## src/rtl/mcpu_core.sv

```systemverilog
// mcpu_core: multicycle MIPS-subset core with req/ack instruction and data ports.
// Supports add/sub/and/or/slt, addi, lw, sw, beq and j. Any other opcode or funct halts the core.
// im_req, dm_req, dm_we, dm_addr, dm_wdata, retire and halted are registered.
// retire is high in the cycle right after an instruction's final clock edge.
module mcpu_core #(
  parameter int          ADDR_W   = 32,
  parameter logic [31:0] RESET_PC = 32'h0
) (
  input  logic              clk,
  input  logic              reset,
  output logic              im_req,
  output logic [ADDR_W-1:0] im_addr,
  input  logic [31:0]       im_rdata,
  input  logic              im_ack,
  output logic              dm_req,
  output logic              dm_we,
  output logic [ADDR_W-1:0] dm_addr,
  output logic [31:0]       dm_wdata,
  input  logic [31:0]       dm_rdata,
  input  logic              dm_ack,
  output logic [ADDR_W-1:0] pc_out,
  output logic              retire,
  output logic              halted
);

  localparam logic [5:0] OP_RTYPE = 6'h00;
  localparam logic [5:0] OP_J     = 6'h02;
  localparam logic [5:0] OP_BEQ   = 6'h04;
  localparam logic [5:0] OP_ADDI  = 6'h08;
  localparam logic [5:0] OP_LW    = 6'h23;
  localparam logic [5:0] OP_SW    = 6'h2B;
  localparam logic [5:0] FN_ADD   = 6'h20;
  localparam logic [5:0] FN_SUB   = 6'h22;
  localparam logic [5:0] FN_AND   = 6'h24;
  localparam logic [5:0] FN_OR    = 6'h25;
  localparam logic [5:0] FN_SLT   = 6'h2A;

  typedef enum logic [2:0] {
    S_FETCH, S_DECODE, S_EXEC, S_MEM, S_WB, S_HALT
  } state_t;

  state_t             state;
  logic [ADDR_W-1:0]  pc;
  logic [ADDR_W-1:0]  target;
  logic [31:0]        ir;
  logic [31:0]        mdr;
  logic signed [31:0] a;
  logic signed [31:0] b;
  logic signed [31:0] alu_out;
  logic [31:0]        regs [32];

  function automatic logic signed [31:0] sext16(input logic [15:0] v);
    return {{16{v[15]}}, v};
  endfunction

  function automatic logic [31:0] alu_r(input logic [5:0] fn,
                                        input logic signed [31:0] x,
                                        input logic signed [31:0] y);
    case (fn)
      FN_ADD:  return x + y;
      FN_SUB:  return x - y;
      FN_AND:  return x & y;
      FN_OR:   return x | y;
      FN_SLT:  return {31'b0, (x < y)};
      default: return 32'h0;
    endcase
  endfunction

  function automatic logic is_legal(input logic [5:0] o, input logic [5:0] fn);
    case (o)
      OP_RTYPE: return (fn == FN_ADD) || (fn == FN_SUB) || (fn == FN_AND) ||
                       (fn == FN_OR)  || (fn == FN_SLT);
      OP_ADDI, OP_LW, OP_SW, OP_BEQ, OP_J: return 1'b1;
      default:  return 1'b0;
    endcase
  endfunction

  logic [5:0]         op;
  logic [5:0]         funct;
  logic [4:0]         rs;
  logic [4:0]         rt;
  logic [4:0]         rd;
  logic signed [31:0] imm_s;
  logic signed [31:0] ea;
  logic [31:0]        br_off;
  logic [31:0]        pc32;
  logic [31:0]        tgt32;
  logic [31:0]        jt;
  logic [4:0]         wb_dst;
  logic [31:0]        wb_data;

  assign op      = ir[31:26];
  assign rs      = ir[25:21];
  assign rt      = ir[20:16];
  assign rd      = ir[15:11];
  assign funct   = ir[5:0];
  assign imm_s   = sext16(ir[15:0]);
  assign ea      = a + imm_s;
  assign br_off  = imm_s << 2;
  assign pc32    = 32'(pc);
  assign tgt32   = pc32 + br_off;
  // Jump keeps the top nibble of the already-incremented PC (zero when ADDR_W <= 28).
  assign jt      = (pc32 & 32'hF000_0000) | {4'b0, ir[25:0], 2'b00};
  assign wb_dst  = (op == OP_RTYPE) ? rd : rt;
  assign wb_data = (op == OP_LW) ? mdr : alu_out;

  assign im_addr = pc;
  assign pc_out  = pc;

  // Control FSM with datapath registers, register file and registered memory-port outputs.
  always_ff @(posedge clk or negedge reset) begin
    if (!reset) begin
      state    <= S_FETCH;
      pc       <= RESET_PC[ADDR_W-1:0];
      target   <= '0;
      ir       <= '0;
      mdr      <= '0;
      a        <= '0;
      b        <= '0;
      alu_out  <= '0;
      im_req   <= 1'b0;
      dm_req   <= 1'b0;
      dm_we    <= 1'b0;
      dm_addr  <= '0;
      dm_wdata <= '0;
      retire   <= 1'b0;
      halted   <= 1'b0;
      for (int i = 0; i < 32; i++) regs[i] <= '0;
    end else begin
      retire <= 1'b0;
      case (state)
        S_FETCH: begin
          if (!im_req) begin
            im_req <= 1'b1;
          end else if (im_ack) begin
            ir     <= im_rdata;
            pc     <= pc + ADDR_W'(4);
            im_req <= 1'b0;
            state  <= S_DECODE;
          end
        end
        S_DECODE: begin
          a      <= regs[rs];
          b      <= regs[rt];
          target <= tgt32[ADDR_W-1:0];
          if (is_legal(op, funct)) begin
            state <= S_EXEC;
          end else begin
            state  <= S_HALT;
            halted <= 1'b1;
          end
        end
        S_EXEC: begin
          case (op)
            OP_RTYPE: begin
              alu_out <= alu_r(funct, a, b);
              state   <= S_WB;
            end
            OP_ADDI: begin
              alu_out <= ea;
              state   <= S_WB;
            end
            OP_LW, OP_SW: begin
              alu_out  <= ea;
              dm_req   <= 1'b1;
              dm_we    <= (op == OP_SW);
              dm_addr  <= ea[ADDR_W-1:0];
              dm_wdata <= b;
              state    <= S_MEM;
            end
            OP_BEQ: begin
              if (a == b) pc <= target;
              im_req <= 1'b1;
              retire <= 1'b1;
              state  <= S_FETCH;
            end
            OP_J: begin
              pc     <= jt[ADDR_W-1:0];
              im_req <= 1'b1;
              retire <= 1'b1;
              state  <= S_FETCH;
            end
            default: begin
              state  <= S_HALT;
              halted <= 1'b1;
            end
          endcase
        end
        S_MEM: begin
          if (dm_ack) begin
            dm_req <= 1'b0;
            dm_we  <= 1'b0;
            if (op == OP_SW) begin
              im_req <= 1'b1;
              retire <= 1'b1;
              state  <= S_FETCH;
            end else begin
              mdr   <= dm_rdata;
              state <= S_WB;
            end
          end
        end
        S_WB: begin
          if (wb_dst != 5'd0) regs[wb_dst] <= wb_data;
          im_req <= 1'b1;
          retire <= 1'b1;
          state  <= S_FETCH;
        end
        default: begin
          halted <= 1'b1;
        end
      endcase
    end
  end

endmodule

```

## config.mk

```make
export PLATFORM = ihp-sg13g2
export DESIGN_NAME = mcpu_core
export DESIGN_NICKNAME = d
export VERILOG_FILES = /design/src/rtl/mcpu_core.sv
export SDC_FILE = /design/constraint.sdc
export NUM_CORES = 2
export LEC_CHECK = 0
export BUFFER_PORTS_ARGS = -buffer_cell sg13g2_buf_2
export CAP_MARGIN = 30
export CORE_MARGIN = 18
export CORE_UTILIZATION = 35
export DETAILED_ROUTE_END_ITERATION = 12
export GPL_TIMING_DRIVEN = 0
export HOLD_SLACK_MARGIN = 0.05
export PLACE_DENSITY_LB_ADDON = 0.05
export SLEW_MARGIN = 25
export SYNTH_ARGS = -nofsm -noshare
export SYNTH_HDL_FRONTEND = slang
export SYNTH_SLANG_ARGS = --single-unit
```

## constraint.sdc

```tcl
create_clock -name clk -period 6.8 [get_ports clk]
set_input_delay 1.02 -clock clk [delete_from_list [all_inputs] [get_ports clk]]
set_output_delay 1.02 -clock clk [all_outputs]
set_load 0.01 [all_outputs]
```

==> Yosys cells after proc, flatten, opt, wreduce, memory -nomap -nowiden <==
Cells that the tools add are included.
{ "classes": {"add_sub_neg": 5, "n_lt_le_gt_ge": 5, "n_eq_ne": 25, "n_mux": 45, "n_bitwise": 8, "n_reduce_logical": 30} }
{ "op_table": {"columns": ["cell", "n"], "rows": [
  ["$bwmux W1024", 1],
  ["$bmux W32 S5", 2],
  ["$mux W32", 9],
  ["$pmux W32 S2", 3],
  ["$demux W32 S5", 1],
  ["$pmux W32 S5", 1],
  ["$add A32 B32 Y32", 2],
  ["$eq A6 B6 Y1 const B", 7],
  ["$add A32 B16 Y32", 1],
  ["$add A32 B3 Y32 const B", 1],
  ["$and A32 B32 Y32", 1],
  ["$eq A32 B32 Y1", 1],
  ["$lt A32 B32 Y1", 1],
  ["$or A32 B28 Y32", 1],
  ["$or A32 B32 Y32", 1],
  ["$sub A32 B32 Y32", 1],
  ["$ge A6 B6 Y1 const B", 3],
  ["$not A5 Y6", 3],
  ["$ne A2 B2 Y1 const B", 8],
  ["$mux W3", 5],
  ["$pmux W3 S5", 1],
  ["$mux W1", 14],
  ["$reduce_and A3 Y1", 4],
  ["$reduce_bool A5 Y1", 2],
  ["other kinds (27)", 44]
]} }
{ "totals": {"ff_bits": 1320, "inputBits": 68, "out_inout_bits": 133, "word_cells": 165} }

==> Logic depth before layout (Yosys ltp) <==
{ "depth": {"ltp_word": 9, "ltp_mapped": 20, "ltp_nobuf": 12} }

==> Worst setup path before layout <==
OpenSTA, ideal clock, no wires.
{ "synth_path": {"path_type": "reg-to-reg", "from": "register pc[3] (netlist: im_addr[3])", "to": "register pc[31] (netlist: im_addr[31])", "setup_time_ns": 0.128, "arrival_time_ns": 2.387, "t_required_ns": 6.672, "path_slack_ns": 4.286, "stages_incl_launch_ff": 21, "path_buffers": 8, "period_less_slack_ns": 2.514, "cell_sequence": "dfrbpq_1 > buf_16 > and3_2 > buf_8 > and4_1 > buf_8 > and4_1 > buf_8 > and4_1 > buf_8 > nand4_1 > or2_1 > buf_4 > or2_1 > buf_8 > nor3_2 > buf_8 > nand3_1 > nor4_2 > a21oi_1 > o21ai_1"} }
{ "synth_via": {"elab_chain_len": 4} }
{ "synth_rtl": {"columns": ["element", "line", "source"], "rows": [
  ["from (decl)", "43", "logic [ADDR_W-1:0] pc;"],
  ["from (signal assigned)", "114", "pc <= RESET_PC[ADDR_W-1:0];"],
  ["from (signal assigned)", "137", "pc <= pc + ADDR_W'(4);"],
  ["from (signal assigned)", "172", "if (a == b) pc <= target;"],
  ["$add A32 B3 Y32", "137", null],
  ["$mux W32", "135", "end else if (im_ack) begin"],
  ["$mux W32", "133", "if (!im_req) begin"],
  ["$pmux W32 S2", "131", "case (state)"]
]} }
Every way passes these cells. The select of a mux whose other input is x is not followed.
A chain may end at the register's enable or synchronous reset.

==> Worst setup path after layout <==
{ "layout_path": {"from": "register ir[16]", "to": "register b[8]"} }
{ "layout_via": {"elab_chain_len": 4} }
{ "layout_rtl": {"columns": ["element", "line", "source"], "rows": [
  ["from (decl)", "45", "logic [31:0] ir;"],
  ["from (signal assigned)", "136", "ir <= im_rdata;"],
  ["$not A5 Y6 (implied by the code)", "144", "b <= regs[rt];"],
  ["$bmux W32 S5", "144", null],
  ["$mux W32 (implied by the code) (2 in a row)", "144", null],
  ["to (signal assigned)", "144", null],
  ["to (decl)", "48", "logic signed [31:0] b;"]
]} }
Every way passes these cells. The select of a mux whose other input is x is not followed.

==> flow_summary_export.csv <==
group,metric,value,unit
outcome,status,"complete, but fails checks",
outcome,violations,"fanout limit",
global_routing,antenna_found_initial,27,
clocking,clkSlewWorstSetupHoldPaths,0.03,ns
drt,wire_per_inst,65.8,um
floorplan,tap_cells,0,
pwr,ir_worst_vdd,2.65,mV
clocking,cts_buffers,210,
global_routing,track_usage,16.3,%
sta,rsz0062_at_grt,"no",
placement,dpl.hpwl,462000,um
sta,finClkSkew,0.0150,ns
yosys,synthTopCellsByArea,"dfrbpq_1 48%, mux4_1 16%, o21ai_1 9.5%",
drt,drc,0,
setup_path,cp-end-kind,"register",
clocking,h-tree-depth,5,
drt,ant_nets,0,
finish,drive_gt1_share,6.75,%
clocking,cts-root-buf,"buf_16",
floorplan,core,372000,sq um
yosys,syn_nets,7157,
global_routing,grt_first_pass_wirelength,709000,um
drt,drt_pass1_iterations,5,
drt,wl,553000,um
setup_path,worst_r2r_path_depth,12,
yosys,ys_ff_latch,1288,
floorplan,ios,201,
pwr,power.leakage,14700,nW
yosys,synthDistinctLibCells,38,
setup_path,setup.worst_path.start_class,"register",
yosys,synth_warnings,1,
clocking,postCtsHoldBufs,0,
placement,dp_slack,1.93,ns
sta,worst_slack,1.86,ns
setup_path,crit_arrival,5.26,ns
setup_path,cp_max_fo,8,
sta,fin_crit,4.94,ns
placement,io_buffers,200,
setup_path,cp.required,7.12,ns
global_routing,grt_pass1_vias,64069,
hold_path,worstHoldPathCells,2,
yosys,synth_ff_type,"dfrbpq_1",
floorplan,initial_core_util,35.2,%
clocking,clk_latency,0.46,ns
sta,post-route-period-util,72.7,%
sta,setup-tns-final,0,ns
pwr,p_per_area,117,nW/um^2
yosys,avgSynthCellArea,18.5,sq um
sta,finalHoldViolCount,0,
drt,drtIter0Drc,7413,
setup_path,startpoint,"ir[16]",
clocking,cts_tree,"built",
placement,place_congestion,0.531,
finish,syn_to_final_growth,13.8,%
floorplan,fp-row-count,161,
drt,vias,66958,
yosys,synth_top_area_share,48.1,%
yosys,synth_area,131000,sq um
floorplan,dieArea,420000,sq um
sta,relSlewSlack,63.1,%
clocking,cts-resized-gates,0,
global_routing,grt_overflow_total,0,
setup_path,reg2reg_slack,1.86,ns
sta,slew_violations,0,
sta,fmax,0.202,GHz
finish,final_nets,8467,
flow_run,max_cap_viol_count,0,
global_routing,grt_max_degree,17,
clocking,cts_setup_buffers,0,
floorplan,die_w,648,um
setup_path,worstSetupPathType,"reg -> reg",
hold_path,worstHoldPathType,"reg -> reg",
sta,setup_viol,0,
setup_path,reg2reg_to,"b[8]",
sta,max_slew.worst_pin.slew,0.925,ns
sta,drv_fanout,1,
setup_path,critPathCapture,"b[8]",
floorplan,die_h,648,um
clocking,cts.sinks,1288,
yosys,ys_seq_area_share,48.1,%
clocking,clockBufferDepth,4,
yosys,synth_area_leader_cell,"dfrbpq_1",
setup_path,r2r_start,"ir[16]",
drt,viasPerCell,7.97,
yosys,syn_inst,7089,
## registers in the layout, indices dropped and copies added (netlist names)
name,cells
regs,992
a,32
alu_out,32
b,32
dm_addr,32
dm_wdata,32
im_addr,32
ir,32
mdr,32
target,32
state,3
dm_req,1
dm_we,1
halted,1
im_req,1
retire,1
## layout by cell type (no fill, tap or decap), drive strengths merged, types with 47 or more instances in the layout
| cell type | synthesis | layout |
|---|---|---|
| buf | 892 | 2201 |
| o21ai | 1378 | 1378 |
| nand2 | 1321 | 1321 |
| dfrbpq | 1288 | 1288 |
| mux4 | 557 | 557 |
| a21oi | 253 | 253 |
| mux2 | 205 | 205 |
| nor2 | 194 | 194 |
| inv | 131 | 131 |
| a22oi | 108 | 108 |
| xnor2 | 93 | 93 |
| nor3 | 82 | 82 |
| nand2b | 78 | 78 |
| nand3 | 71 | 71 |
| nor2b | 68 | 68 |
| or2 | 63 | 63 |
| a221oi | 60 | 60 |
| xor2 | 54 | 54 |
| a21o | 47 | 47 |
## routing by layer
metal   GRT usage, %  wire, um  up-vias
Metal4          3.14     56700      208
Metal3          25.9    243000     3790
Metal2          37.0    248000    33517
Metal1             -         -    29443
Metal5         0.435      5210        -
## synthesized netlist by cell type (all sizes together) (40+ instances only)
cell type  instances
xor2              54
inv              131
nand3             71
and2              40
a21o              47
nor2b             68
nor3              82
mux2             205
nand2           1321
or2               63
nand2b            78
a221oi            60
mux4             557
buf              892
xnor2             93
a22oi            108
a21oi            253
dfrbpq          1288
nor2             194
o21ai           1378
## area by class of cell
class	instances	area, sq um
Sequential cell	1288	63100
Buffer	892	6920
Clock buffer	211	9570
Multi-Input combinational cell	4778	60500
Antenna cell	4	21.8
Fill cell	22929	223000
Timing Repair Buffer	1098	8560
Inverter	131	717
## cell families after synthesis
logic type	synth area share (%)
AND/OR/NAND/NOR	12.2
AO/OA/AOI/OAI	13.3
flip-flops	48.1
buffers and inverters	5.82
multiplexers	19.0
XOR/XNOR	1.63
## power breakdown
group,switching (mW),total (mW),internal (mW)
clock network,2.59,7.12,4.52
registers,0,10.2,10.2
logic,0.135,0.166,0.0300
total,2.72,17.5,14.8
## critical path: stages, from the launching register on
cell and delay [ns]:
dfrbpq_1 0.16, buf_1 0.29, buf_1 0.31, buf_1 0.37, buf_1 0.26, buf_1 0.44, buf_1 0.43, buf_1 0.66
buf_1 0.36, buf_1 0.61, mux4_1 0.31, o21ai_1 0.42, o21ai_1 0.11
## through the flow
step | total power [mW] | hold slack [ns] | instances | util, % | instance area, sq um
after floorplan | 10.3 | 0.260 | 7089 | - | 131000
after global placement | 11.0 | 0.270 | 7289 | 35.7 | 133000
after detailed placement | 10.5 | 0.275 | 8185 | 37.5 | 140000
after CTS | 17.5 | 0.282 | 8396 | 40.1 | 149000
after global routing | 17.8 | 0.296 | 8400 | 40.1 | 149000
final | 17.5 | 0.277 | 8402 | 40.1 | 149000
## worst min-delay path by stage
| stage | start | end | slack, ns |
|---|---|---|---|
| 6_report | dm_addr[28] | dm_addr[28] | 0.28 |
| 5_1_grt | target[16] | target[16] | 0.30 |
| 4_1_cts | dm_wdata[5] | dm_wdata[5] | 0.28 |
| 3_5_place_dp | dm_wdata[5] | dm_wdata[5] | 0.27 |
| 3_3_place_gp | alu_out[12] | alu_out[12] | 0.27 |
| 2_1_floorplan | alu_out[25] | alu_out[25] | 0.26 |
(Power assumes the default switching activity.)
